===== src/rtl/rtc_time_core_if.sv =====
// Settings and display bundle between the pin wrapper (master) and the RTC core (slave).
interface rtc_time_core_if;
  logic       ena;
  logic       mode_24h;
  logic       fast_mode;
  logic       set_valid;
  logic [4:0] set_hour;
  logic [5:0] set_min;
  logic [5:0] set_sec;
  logic       alarm_on;
  logic [4:0] alarm_hour;
  logic [5:0] alarm_min;
  logic [4:0] hour;
  logic [5:0] minute;
  logic [5:0] second;
  logic       pm;
  logic       tick_1hz;
  logic       set_err;
  logic       alarm_pulse;

  modport master (
    output ena, mode_24h, fast_mode, set_valid, set_hour, set_min, set_sec,
           alarm_on, alarm_hour, alarm_min,
    input  hour, minute, second, pm, tick_1hz, set_err, alarm_pulse
  );

  modport slave (
    input  ena, mode_24h, fast_mode, set_valid, set_hour, set_min, set_sec,
           alarm_on, alarm_hour, alarm_min,
    output hour, minute, second, pm, tick_1hz, set_err, alarm_pulse
  );
endinterface


===== src/rtl/rtc_time_core.sv =====
// Real-time-clock core: 24-hour internal time, 12/24-hour display, checked load,
// minute-resolution alarm and a one-tick-per-cycle test mode.
module rtc_time_core #(
  parameter int CLK_FREQ_HZ = 10_000_000,
  parameter int DIV_W       = 24,
  parameter int ALARM_EN    = 1
) (
  input logic          clk,
  input logic          rst_n,
  rtc_time_core_if.slave bus
);

  localparam logic [DIV_W-1:0] DIV_MAX       = DIV_W'(CLK_FREQ_HZ - 1);
  localparam logic             ALARM_PRESENT = (ALARM_EN != 0);

  function automatic logic set_in_range(input logic [4:0] h, input logic [5:0] m,
                                        input logic [5:0] s);
    return (h <= 5'd23) && (m <= 6'd59) && (s <= 6'd59);
  endfunction

  logic [DIV_W-1:0] div_r;
  logic [4:0]       hr_r;
  logic [5:0]       min_r;
  logic [5:0]       sec_r;
  logic             tick_r;
  logic             err_r;
  logic             alarm_r;

  logic             sec_tick_s;
  logic             set_ok_s;
  logic             alarm_hit_s;
  logic [4:0]       hr_nxt_s;
  logic [5:0]       min_nxt_s;
  logic [5:0]       sec_nxt_s;
  logic [4:0]       hour_s;

  assign sec_tick_s = bus.ena && (bus.fast_mode || (div_r == DIV_MAX));
  assign set_ok_s   = set_in_range(bus.set_hour, bus.set_min, bus.set_sec);

  // Next time value for a one-second advance, with full rollover at 23:59:59.
  always_comb begin
    hr_nxt_s  = hr_r;
    min_nxt_s = min_r;
    sec_nxt_s = sec_r + 6'd1;
    if (sec_r == 6'd59) begin
      sec_nxt_s = 6'd0;
      if (min_r == 6'd59) begin
        min_nxt_s = 6'd0;
        if (hr_r == 5'd23) begin
          hr_nxt_s = 5'd0;
        end else begin
          hr_nxt_s = hr_r + 5'd1;
        end
      end else begin
        min_nxt_s = min_r + 6'd1;
      end
    end else begin
      sec_nxt_s = sec_r + 6'd1;
    end
  end

  // Out-of-range alarm settings can never equal a reachable hr/min, so no explicit check.
  assign alarm_hit_s = ALARM_PRESENT && bus.alarm_on && (sec_nxt_s == 6'd0) &&
                       (hr_nxt_s == bus.alarm_hour) && (min_nxt_s == bus.alarm_min);

  // Divider and time state; any load strobe swallows a coincident second tick.
  always_ff @(posedge clk or negedge rst_n) begin
    if (!rst_n) begin
      div_r <= '0;
      hr_r  <= 5'd0;
      min_r <= 6'd0;
      sec_r <= 6'd0;
    end else if (bus.set_valid) begin
      if (set_ok_s) begin
        div_r <= '0;
        hr_r  <= bus.set_hour;
        min_r <= bus.set_min;
        sec_r <= bus.set_sec;
      end
    end else if (sec_tick_s) begin
      div_r <= '0;
      hr_r  <= hr_nxt_s;
      min_r <= min_nxt_s;
      sec_r <= sec_nxt_s;
    end else if (bus.ena) begin
      div_r <= div_r + DIV_W'(1);
    end
  end

  // Registered pulses, aligned with the state they describe.
  always_ff @(posedge clk or negedge rst_n) begin
    if (!rst_n) begin
      tick_r  <= 1'b0;
      err_r   <= 1'b0;
      alarm_r <= 1'b0;
    end else begin
      tick_r  <= sec_tick_s && !bus.set_valid;
      err_r   <= bus.set_valid && !set_ok_s;
      alarm_r <= sec_tick_s && !bus.set_valid && alarm_hit_s;
    end
  end

  // Display hour: 12-hour mode maps 0 to 12 and 13..23 to 1..11.
  always_comb begin
    hour_s = hr_r;
    if (bus.mode_24h) begin
      hour_s = hr_r;
    end else if (hr_r == 5'd0) begin
      hour_s = 5'd12;
    end else if (hr_r > 5'd12) begin
      hour_s = hr_r - 5'd12;
    end else begin
      hour_s = hr_r;
    end
  end

  assign bus.hour        = hour_s;
  assign bus.minute      = min_r;
  assign bus.second      = sec_r;
  assign bus.pm          = (hr_r >= 5'd12);
  assign bus.tick_1hz    = tick_r;
  assign bus.set_err     = err_r;
  assign bus.alarm_pulse = alarm_r;

endmodule

===== src/flat_wrapper.sv =====
// flat-port wrapper written by rule: the top's interface ports become plain ports
module rtc_time_core_flat 
#(
  parameter int CLK_FREQ_HZ = 10_000_000,
  parameter int DIV_W       = 24,
  parameter int ALARM_EN    = 1
)
  (clk, rst_n, bus_ena, bus_mode_24h, bus_fast_mode, bus_set_valid, bus_set_hour, bus_set_min, bus_set_sec, bus_alarm_on, bus_alarm_hour, bus_alarm_min, bus_hour, bus_minute, bus_second, bus_pm, bus_tick_1hz, bus_set_err, bus_alarm_pulse);
  rtc_time_core_if bus_i ();
  input logic clk;
  input logic rst_n;
  input wire logic [$bits(bus_i.ena)-1:0] bus_ena;
  input wire logic [$bits(bus_i.mode_24h)-1:0] bus_mode_24h;
  input wire logic [$bits(bus_i.fast_mode)-1:0] bus_fast_mode;
  input wire logic [$bits(bus_i.set_valid)-1:0] bus_set_valid;
  input wire logic [$bits(bus_i.set_hour)-1:0] bus_set_hour;
  input wire logic [$bits(bus_i.set_min)-1:0] bus_set_min;
  input wire logic [$bits(bus_i.set_sec)-1:0] bus_set_sec;
  input wire logic [$bits(bus_i.alarm_on)-1:0] bus_alarm_on;
  input wire logic [$bits(bus_i.alarm_hour)-1:0] bus_alarm_hour;
  input wire logic [$bits(bus_i.alarm_min)-1:0] bus_alarm_min;
  output wire logic [$bits(bus_i.hour)-1:0] bus_hour;
  output wire logic [$bits(bus_i.minute)-1:0] bus_minute;
  output wire logic [$bits(bus_i.second)-1:0] bus_second;
  output wire logic [$bits(bus_i.pm)-1:0] bus_pm;
  output wire logic [$bits(bus_i.tick_1hz)-1:0] bus_tick_1hz;
  output wire logic [$bits(bus_i.set_err)-1:0] bus_set_err;
  output wire logic [$bits(bus_i.alarm_pulse)-1:0] bus_alarm_pulse;
  assign bus_i.ena = bus_ena;
  assign bus_i.mode_24h = bus_mode_24h;
  assign bus_i.fast_mode = bus_fast_mode;
  assign bus_i.set_valid = bus_set_valid;
  assign bus_i.set_hour = bus_set_hour;
  assign bus_i.set_min = bus_set_min;
  assign bus_i.set_sec = bus_set_sec;
  assign bus_i.alarm_on = bus_alarm_on;
  assign bus_i.alarm_hour = bus_alarm_hour;
  assign bus_i.alarm_min = bus_alarm_min;
  assign bus_hour = bus_i.hour;
  assign bus_minute = bus_i.minute;
  assign bus_second = bus_i.second;
  assign bus_pm = bus_i.pm;
  assign bus_tick_1hz = bus_i.tick_1hz;
  assign bus_set_err = bus_i.set_err;
  assign bus_alarm_pulse = bus_i.alarm_pulse;
  rtc_time_core #(.CLK_FREQ_HZ(CLK_FREQ_HZ), .DIV_W(DIV_W), .ALARM_EN(ALARM_EN)) u_core (.clk(clk), .rst_n(rst_n), .bus(bus_i));
endmodule

===== config.mk =====
export PLATFORM = ihp-sg13g2
export DESIGN_NAME = rtc_time_core_flat
export DESIGN_NICKNAME = d
export VERILOG_FILES = /design/src/rtl/rtc_time_core_if.sv /design/src/rtl/rtc_time_core.sv /design/src/flat_wrapper.sv
export SDC_FILE = /design/constraint.sdc
export NUM_CORES = 1
export LEC_CHECK = 0
export BUFFER_PORTS_ARGS = -buffer_cell sg13g2_buf_2
export CAP_MARGIN = 40
export CORE_AREA = 30 30 126 129
export DETAILED_ROUTE_END_ITERATION = 8
export DIE_AREA = 0 0 156 159
export HOLD_SLACK_MARGIN = 0.06
export MAX_ROUTING_LAYER = Metal4
export PLACE_DENSITY = 0.85
export REMOVE_ABC_BUFFERS = 1
export SETUP_SLACK_MARGIN = 0.15
export SYNTH_ARGS = -nofsm -noshare
export SYNTH_HDL_FRONTEND = slang
export SYNTH_SLANG_ARGS = --single-unit

===== constraint.sdc =====
create_clock -name clk -period 3.8 [get_ports clk]
set_clock_uncertainty 0.1 [all_clocks]
set_input_delay 0.19 -clock clk [delete_from_list [all_inputs] [get_ports clk]]
set_output_delay 0.19 -clock clk [all_outputs]
set_load 0.005 [all_outputs]

==> summary.md, run 1 <==
• **run status** finished, final reports clean
• **Total Negative Setup Slacks** 0 ps
• **Comb pwr share** 0.185
• **buffers plus inverters on the worst setup path** 3
• **cell depth of the worst hold path** 3
• **number of hold violations in the final report** 0
• **height of the die** 159 µm
• **Initial Utilization** 0.5845
• **post-route clock period utilization** 0.5352
• **number of unique standard cell types used by synthesis** 36
• **ANT nets after route** 0
• **R2R depth** 8
• **kind of path behind the tightest hold check** in2reg
• **vias in the first global route** 2,907
• **share of final-layout standard cells stronger than drive strength 1** 0.1589
• **depth of the critical timing path with buffers and inverters included** 8
• **Total Nets Final** 486
• **number of design rule violations left after detail routing** 0
• **final critical path time including I/O delays and setup** 2034 ps
• **max-cap check violation count** 0
• **number of optimization iterations in the first detailed-route pass** 4
• **Worst-path clk slew** 50 ps
• **violation count after the first detailed-route iteration** 174
• **number of setup buffers added after CTS** 0
• **Final WS setup** 1766 ps
• **Filler cells** 498
• **horizontal die dimension** 156 µm
• **share of total power in the clock network** 0.180
• **global-route wire length before repair** 18,860 µm
• **Routed wire per std cell** 26.75 µm
• **flop and latch count out of synthesis** 44
• **largest net degree at the start of global routing** 9
• **Most common cell on crit path** buf_1
• **setup repair after global routing missed its margin** no
• **IR Drop Worst-Case VDD** 1.517 mV
• **required time of the critical path** 3820 ps
• **commonest non-fill, non-tap cell in the layout** buf_2
• **highest-count cells in the layout ignoring fill and taps** buf_2 (55), dfrbpq_1 (44), o21ai_1 (42), nor2_1 (41), buf_1 (27)
• **Final Max Slew Viols** 0
• **count of endpoints failing setup in the final report** 0
• **IO Count** 56
• **worst-margin pin slew** 428.9 ps
• **initial antenna violation count** 0
• **worst setup timing slack at the placement stage** 1783 ps
• **cell internal power dissipation** 0.8474 mW
• **power per cell area** 178.6 nW/µm²
• **proportion of synthesized chip area in sequential cells** 0.3929
• **Switching Fraction** 0.2299
• **netlist area before placement** 5487 µm²
• **overall overflow remaining after global route** 0
• **relative contribution of sequential cells to total power** 0.635
• **fmax** 491.7 MHz
• **per-instance average area after synthesis** 14.55 µm²
• **critical path arrival** 2050 ps
• **yosys synthesis warning count** 1
• **crit-path cells** and4_1, and4_1, nand3_1, a21oi_2, buf_1, buf_1, buf_1, nor2_1
• **Port Buf Inserts** 55
• **Global Route Usage Sum** 0.09100
• **Largest delay share family, worst path** simple AND/OR/NAND/NOR gates
• **total die area** 24,800 µm²
• **critical path's slowest cell** and4_1
• **clock tree from TritonCTS** built
• **core area** 9388 µm²
• **number of diodes added for antenna fixing** 0
• **final RePlAce weighted congestion** 0.6481
• **DR vias** 2,966
• **Mapped Cells** 377
• **CTS root buf** buf_4
• **number of placement rows** 26
• **clock buffers created by TritonCTS** 9
• **final hold slack** 72.82 ps
• **Net Switching** 0.2531 mW
• **area growth from synthesis to layout** 12.30%
• **Detail Placement HPWL** 9716 µm
• **end-of-flow core utilization** 0.6564
• **number of max-fanout violations in the final report** 0
• **Max-Slew Margin vs Limit** 0.8289
• **element type at the critical path start** register
• **critical path fanouts, max** 8
• **element type at the critical path end** register
• **Post-Layout Cell Count** 453
• **CTS H-Tree Depth** 3
• **Max Root-Sink Buffers** 2
• **placed insts** 437
• **clock latency on the worst-skew pair** 240 ps
• **leakage power** 227.9 nW
• **per-cell via count in the routed design** 6.547
• **Max stage delay on crit path** 270 ps
• **wirelength, routed** 12,120 µm
• **num tapcells** 0
• **startpoint-to-endpoint class of the critical path** reg2reg
• **sink count of the clock tree** 44
## area by class of cell
type                    count  area [µm²]  area share
multi-input cells         292        3001      0.4870
flip-flops and latches     44        2156      0.3498
repair buffers             85       743.9      0.1207
clock buffers               9       130.6     0.02120
inverters                  19       108.9     0.01767
clock inverters             4       21.77    0.003534
## worst min-delay path: stages
cell and delay, ps:
buf_2 60, a22oi_1 60, nand2_1 40
## layer usage
metal | wire length, µm | share of wire | track usage | vias to the layer above
Metal2 | 6638 | 0.55 | 0.1738 | 1355
Metal1 | - | - | - | 1520
Metal5 | 0 | 0 | - | -
Metal3 | 5077 | 0.42 | 0.09694 | 91
Metal4 | 401 | 0.033 | 0.0007147 | 0
## power groups by stage
stage | sequential (mW) | combinational (mW) | clock (mW)
4_1_cts | 0.698 | 0.205 | 0.202
6_report | 0.699 | 0.204 | 0.198
3_3_place_gp | 0.704 | 0.197 | 0
2_1_floorplan | 0.706 | 0.104 | 0
3_5_place_dp | 0.706 | 0.202 | 0
5_1_grt | 0.702 | 0.227 | 0.219
## metrics by stage
stage	total power, mW	instance area, µm²
final	1.101	6162
after global routing	1.148	6162
after CTS	1.105	6162
after detailed placement	0.9085	5960
after global placement	0.9004	5960
after floorplan	0.8102	5265
## cell usage after synthesis (all sizes together)
master,n,area share
nor2,42,0.056
nand4,14,0.028
mux2,8,0.026
and4,6,0.016
o21ai,42,0.069
inv,19,0.020
nor4,15,0.034
xnor2,5,0.013
buf,22,0.040
nor3,17,0.029
a21o,11,0.025
a22oi,10,0.020
nand2,25,0.034
and2,12,0.020
nand3,17,0.028
xor2,22,0.058
or4,3,0.0079
or2,1,0.0017
nand2b,7,0.012
or3,2,0.0046
dfrbpq,44,0.39
nand3b,3,0.0069
nor2b,6,0.011
and3,4,0.0093
a21oi,17,0.029
a221oi,3,0.0079
## repair_timing
item,CTS,global route
hold endpoints to repair,3,0
gates resized for setup,0,0
hold buffers,3,0
## sequential cells by signal, summed over array words and instances, names as in the netlist
register / cells
u_core.div_r: 24
u_core.bus.minute: 6
u_core.bus.second: 6
u_core.hr_r: 5
u_core.bus.alarm_pulse: 1
u_core.bus.set_err: 1
u_core.bus.tick_1hz: 1
## cells by family after synthesis
logic type / count (synthesis) / synth area share
AO/OA/AOI/OAI: 83 / 0.1517
XOR/XNOR: 27 / 0.07143
buffers and inverters: 41 / 0.06019
flip-flops: 44 / 0.3929
multiplexers: 8 / 0.02646
AND/OR/NAND/NOR: 174 / 0.2973
## path summary, 6_finish.rpt
path / start / end / slack [ps]
hold / removal: bus_set_min[3] / u_core.bus.minute[3] / 70
min in group asynchronous: rst_n / u_core.bus.minute[3] / 110
hold reg to reg: u_core.hr_r[4] / u_core.hr_r[4] / 220
max in group asynchronous: rst_n / u_core.div_r[14] / 2960
setup / recovery: u_core.div_r[1] / u_core.div_r[2] / 1770
setup reg to reg: u_core.div_r[1] / u_core.div_r[2] / 1770
(Power assumes the default switching activity.)
==> run 2: changes to the inputs <==
Settings changed: CORE_AREA 30 30 126 129 to 30 30 129 132, DIE_AREA 0 0 156 159 to 0 0 159 162, PLACE_DENSITY 0.85 to 0.81.
Clock period 3.8 ns to 1.9 ns, I/O delays scaled along.
==> run 2 against run 1 <==
Hold slack better by 3.6 ps. Via count up 5.2%. Register-to-register slack worse by 1600 ps. Critical endpoint is now u_core.bus.alarm_pulse.
==> summary.md, run 2 (same netlist as run 1, synthesis figures left out) <==
• **wirelength, routed** 12,380 µm, +2.1%
• **R2R depth** 7, -1
• **register with the most flip-flops** u_core.div_r
• **element type at the critical path end** register
• **number of optimization iterations in the first detailed-route pass** 4, unchanged
• **number of placement rows** 26, unchanged
• **max reg flops** 24, unchanged
• **area growth from synthesis to layout** 19.54%
• **global-route wire length before repair** 18,730 µm, -0.69%
• **height of the die** 162 µm, +1.9%
• **Routed wire per std cell** 25.73 µm, -3.8%
• **count of endpoints failing setup in the final report** 0, unchanged
• **leakage power** 232.9 nW, +2.2%
• **Reg2Reg Capture Point** u_core.bus.alarm_pulse
• **Detail Placement HPWL** 9501 µm, -2.2%
• **total non-filler cell area in the finished layout** 6559 µm², +6.4%
• **fmax** 586.9 MHz, +19%
• **worst-margin pin slew** 277.4 ps, -151.6 ps
• **clock latency on the worst-skew pair** 230 ps, about the same
• **Max Root-Sink Buffers** 2, unchanged
• **horizontal die dimension** 159 µm, +1.9%
• **instance area at placement** 6011 µm², +0.85%
• **post-route clock period utilization** 0.8967, +0.3615
• **element type at the critical path start** register
• **total die area** 25,760 µm², +3.8%
• **setup repair after global routing missed its margin** yes
• **max-cap check violation count** 0, unchanged
• **CTS root buf** buf_4
• **share of total power in the clock network** 0.173, -0.007
• **cell depth of the worst hold path** 3, unchanged
• **sink count of the clock tree** 44, unchanged
• **Worst Hold Launch** bus_set_min[5]
• **num tapcells** 0, unchanged
• **IR Drop Worst-Case VDD** 6.343 mV, +320%
• **critical path fanouts, max** 8, unchanged
• **CTS H-Tree Depth** 3, unchanged
• **ANT nets after route** 0, unchanged
• **Switching Fraction** 0.2292, -0.0007344
• **highest-count cells in the layout ignoring fill and taps** buf_2 (56), dfrbpq_1 (43), o21ai_1 (42), nor2_1 (41), buf_1 (34)
• **critical path arrival** 1680 ps, -370 ps
• **Comb pwr share** 0.201, +0.016
• **relative contribution of sequential cells to total power** 0.626, -0.009
• **required time of the critical path** 1870 ps, -1950 ps
• **number of max-fanout violations in the final report** 0, unchanged
• **per-cell via count in the routed design** 6.484, -0.96%
• **commonest non-fill, non-tap cell in the layout** buf_2
• **number of hold violations in the final report** 0, unchanged
• **run status** finished, final reports clean
• **overall overflow remaining after global route** 0, unchanged
• **Worst-path clk slew** 50 ps, about the same
• **Global Route Usage Sum** 0.08769, -0.003311
• **final hold slack** 76.42 ps, +3.595 ps
• **startpoint of the most critical register-to-register path** u_core.bus.second[5]
• **Total Nets Final** 514, +5.8%
• **initial antenna violation count** 0, unchanged
• **final RePlAce weighted congestion** 0.6673, +3.0%
• **violation count after the first detailed-route iteration** 261, +50%
• **vias in the first global route** 2,971, +2.2%
• **Initial Utilization** 0.5674, -0.01711
• **number of design rule violations left after detail routing** 0, unchanged
• **core area** 9671 µm², +3.0%
• **Port Buf Inserts** 55, unchanged
• **clock buffers created by TritonCTS** 9, unchanged
• **Final WS setup** 196.2 ps, -1570 ps
• **clock tree from TritonCTS** built
• **final critical path time including I/O delays and setup** 1704 ps, -330.0 ps
• **Net Switching** 0.5121 mW, +100%
• **power per cell area** 340.7 nW/µm², +91%
• **worst hold path endpoint** u_core.bus.minute[5]
• **share of final-layout standard cells stronger than drive strength 1** 0.1580, -0.0009362
• **worst-case register-to-register setup slack** 200 ps, -1570 ps
• **cell internal power dissipation** 1.722 mW, +100%
• **Total Negative Setup Slacks** 0 ps, unchanged
• **Max-Slew Margin vs Limit** 0.8894, +0.06045
• **IO Count** 56, unchanged
• **number of diodes added for antenna fixing** 0, unchanged
• **startpoint-to-endpoint class of the critical path** reg2reg
• **worst setup timing slack at the placement stage** 152.7 ps, -1630 ps
• **Final Max Slew Viols** 0, unchanged
• **kind of path behind the tightest hold check** in2reg
• **DR vias** 3,119, +5.2%
• **largest net degree at the start of global routing** 9, unchanged
==> run 2: power by group through the flow <==
| stage | logic [mW] | clock network [mW] | registers, mW |
|---|---|---|---|
| final | 0.449 | 0.387 | 1.40 |
| after global placement | 0.404 | 0 | 1.41 |
| after detailed placement | 0.413 | 0 | 1.41 |
| after global routing | 0.493 | 0.430 | 1.40 |
| after floorplan | 0.208 | 0 | 1.41 |
| after CTS | 0.445 | 0.398 | 1.39 |
==> run 2: area by class of cell <==
cell class              count  area (µm²)
repair buffers            113        1129
clock buffers               9       130.6
fillers                   473        3112
flip-flops and latches     44        2157
inverters                  19       108.9
multi-input cells         292        3012
clock inverters             4       21.77
==> run 2: stage by stage <==
step	utilization	cells	total power, mW
2_1_floorplan	-	355	1.620
3_3_place_gp	0.6216	444	1.811
3_5_place_dp	0.6216	444	1.823
4_1_cts	0.6758	479	2.238
5_1_grt	0.6782	481	2.327
6_report	0.6782	481	2.234
==> run 2: timing repair <==
action	4_1_cts	5_1_grt
pin swaps	0	1
setup buffers	0	2
endpoints found under the setup margin	1	5
gates cloned	0	0
hold endpoints to repair	20	0
hold buffers	22	0
gates resized for setup	2	1
==> run 2: worst max path at each step <==
stage / from / to / slack (ps) / cells past startpoint
after floorplan: u_core.div_r[1] / u_core.bus.minute[5] / 240 / 6
after global placement: u_core.bus.second[4] / u_core.bus.alarm_pulse / 200 / 7
after detailed placement: u_core.bus.second[4] / u_core.bus.alarm_pulse / 150 / 7
after CTS: u_core.bus.second[4] / u_core.bus.alarm_pulse / 180 / 7
after global routing: u_core.bus.second[5] / u_core.bus.alarm_pulse / 120 / 7
final: u_core.bus.second[5] / u_core.bus.alarm_pulse / 200 / 7
==> run 2: metal layers <==
metal,share of wire,vias up,GRT usage,routed length [µm]
Metal1,-,1579,-,-
Metal2,0.51,1414,0.1599,6332
Metal3,0.42,126,0.09245,5196
Metal4,0.068,0,0.009271,847
Metal5,0,-,-,0
==> run 2: critical path: stages (launching register included) <==
cell,delay (ps)
dfrbpq_1,250
nand3_1,160
buf_2,170
or4_1,210
a22oi_1,160
xor2_1,150
nand4_1,130
nor4_1,210
==> run 3: changes to the inputs <==
Settings changed: CORE_AREA 30 30 129 132 to 35 35 134 137, DIE_AREA 0 0 159 162 to 0 0 169 172.
==> run 3 against run 2 <==
Critical path depth up 1. Critical endpoint unchanged. Non-clock buffer count down 7. Global-route usage down 0.84 points. Highest routed layer unchanged. Critical path type unchanged. Design area down 0.83%.
==> summary.md, run 3 (same netlist as run 1, synthesis figures left out) <==
• **Reg2Reg Capture Point** u_core.bus.alarm_pulse
• **post-route Metal2 wirelength** 6457 µm, +2.0%
• **Global Route Usage Sum** 0.07934, -0.008354
• **power per cell area** 342.9 nW/µm², +0.65%
• **count of endpoints failing setup in the final report** 0, unchanged
• **CTS H-Tree Depth** 3, unchanged
• **leakage power** 241.0 nW, +3.5%
• **Max-Slew Margin vs Limit** 0.8289, -0.06045
• **max-cap check violation count** 0, unchanged
• **number of placement rows** 26, unchanged
• **top routing layer in use** Metal4
• **Final Max Slew Viols** 0, unchanged
• **Initial Utilization** 0.5646, -0.002754
• **Detail Placement HPWL** 9731 µm, +2.4%
• **CTS root buf** buf_4
• **startpoint of the most critical register-to-register path** u_core.bus.second[4]
• **horizontal die dimension** 169 µm, +6.3%
• **wirelength, routed** 12,430 µm, +0.41%
• **R2R depth** 8, +1
• **critical path arrival** 1660 ps, -20 ps
• **max reg flops** 24, unchanged
• **required time of the critical path** 1890 ps, +20 ps
• **element type at the critical path start** register
• **clock tree from TritonCTS** built
• **cell depth of the worst hold path** 5, +2
• **Total Nets Final** 507, -1.4%
• **final RePlAce weighted congestion** 0.6652, -0.31%
• **kind of path behind the tightest hold check** in2reg
• **Filler cells** 464, -1.9%
• **worst-margin pin slew** 428.9 ps, +151.6 ps
• **per-cell via count in the routed design** 6.551, +1.0%
• **worst hold path endpoint** u_core.bus.alarm_pulse
• **global-route wire length before repair** 19,230 µm, +2.7%
• **Worst Hold Launch** bus_alarm_hour[0]
• **ANT nets after route** 0, unchanged
• **area growth from synthesis to layout** 18.55%
• **clock buffers created by TritonCTS** 9, unchanged
• **core area** 9718 µm², +0.49%
• **highest-count cells in the layout ignoring fill and taps** buf_2 (55), dfrbpq_1 (44), o21ai_1 (42), nor2_1 (41), buf_1 (28)
• **Total Negative Setup Slacks** 0 ps, unchanged
• **Worst-path clk slew** 50 ps, about the same
• **number of optimization iterations in the first detailed-route pass** 5, +1
• **Routed wire per std cell** 26.22 µm, +1.9%
• **startpoint-to-endpoint class of the critical path** reg2reg
• **number of hold violations in the final report** 0, unchanged
• **overall overflow remaining after global route** 0, unchanged
• **total die area** 29,070 µm², +13%
• **Port Buf Inserts** 55, unchanged
• **height of the die** 172 µm, +6.2%
• **critical path fanouts, max** 8, unchanged
• **element type at the critical path end** register
• **largest net degree at the start of global routing** 9, unchanged
• **final critical path time including I/O delays and setup** 1668 ps, -35.91 ps
• **number of diodes added for antenna fixing** 0, unchanged
• **sum of Metal3 wire segment lengths after detailed routing** 5330 µm, +2.6%
• **number of max-fanout violations in the final report** 0, unchanged
• **vias in the first global route** 2,915, -1.9%
• **DR vias** 3,105, -0.45%
• **amount of wire on Metal4 after detailed routing** 640 µm, -24%
• **IR Drop Worst-Case VDD** 3.625 mV, -43%
• **post-route clock period utilization** 0.8778, -0.01890
• **worst setup timing slack at the placement stage** 207.5 ps, +54.81 ps
• **run status** finished, final reports clean
• **Max Root-Sink Buffers** 2, unchanged
• **num tapcells** 0, unchanged
• **fmax** 599.6 MHz, +2.2%
• **clock latency on the worst-skew pair** 230 ps, about the same
• **sink count of the clock tree** 44, unchanged
• **number of design rule violations left after detail routing** 0, unchanged
• **violation count after the first detailed-route iteration** 298, +14%
• **worst-case register-to-register setup slack** 230 ps, +40 ps
• **IO Count** 56, unchanged
• **register with the most flip-flops** u_core.div_r
• **share of final-layout standard cells stronger than drive strength 1** 0.1667, +0.008663
• **initial antenna violation count** 0, unchanged
• **Final WS setup** 232.1 ps, +35.91 ps
• **setup repair after global routing missed its margin** yes
• **commonest non-fill, non-tap cell in the layout** buf_2
==> run 3: repair_timing <==
action | in CTS | in global routing
hold endpoints to repair | 19 | 0
setup buffers | 0 | 2
gates resized for setup | 0 | 3
setup endpoints to repair | 0 | 7
hold buffers | 19 | 0
==> run 3: layout make-up <==
| type | count | area [µm²] | share of cell area |
|---|---|---|---|
| inverter | 19 | 108.9 | 0.01674 |
| clock inverter | 4 | 21.77 | 0.003347 |
| multi-input combinational | 292 | 3008 | 0.4625 |
| sequential | 44 | 2156 | 0.3314 |
| timing repair buffer | 106 | 1080 | 0.1660 |
| clock buffer | 9 | 130.6 | 0.02008 |
==> run 3: worst max-delay path: stages, from the launching register on <==
cell and delay (ps):
dfrbpq_1 270, nand3_1 100, buf_4 100, buf_1 130, nor4_1 320, mux2_1 230
o21ai_1 50, o21ai_1 80, nor4_1 140
==> run 3: per-layer routing <==
metal | global-route usage | vias up
Metal4 | 0 | 0
Metal1 | - | 1562
Metal2 | 0.1495 | 1412
Metal5 | - | -
Metal3 | 0.08645 | 131
==> run 3: worst max path at each step <==
stage                               startpoint                     end  slack (ps)  depth (start not counted)
after detailed placement  u_core.bus.second[4]  u_core.bus.alarm_pulse         210                          7
after global routing      u_core.bus.minute[3]  u_core.bus.alarm_pulse         140                          6
after CTS                 u_core.bus.second[4]  u_core.bus.alarm_pulse         200                          7
after global placement    u_core.bus.second[4]  u_core.bus.alarm_pulse         230                          7
final                     u_core.bus.second[4]  u_core.bus.alarm_pulse         230                          8
after floorplan                u_core.div_r[1]    u_core.bus.minute[5]         240                          6
==> run 3: stage by stage <==
step	utilization	hold WS (ps)	power (mW)	area, µm²	std cells
after CTS	0.6656	63.06	2.241	6468	472
after detailed placement	0.6180	199.9	1.823	6006	440
final	0.6693	80.49	2.230	6505	474
after global routing	0.6693	73.68	2.332	6505	474
after global placement	0.6180	198.4	1.811	6006	440
after floorplan	-	92.01	1.620	5265	355
==> run 3: report_power, final <==
part	internal, mW	switching, mW
Sequential	1.33	0.0642
Combinational	0.207	0.235
Clock	0.180	0.212
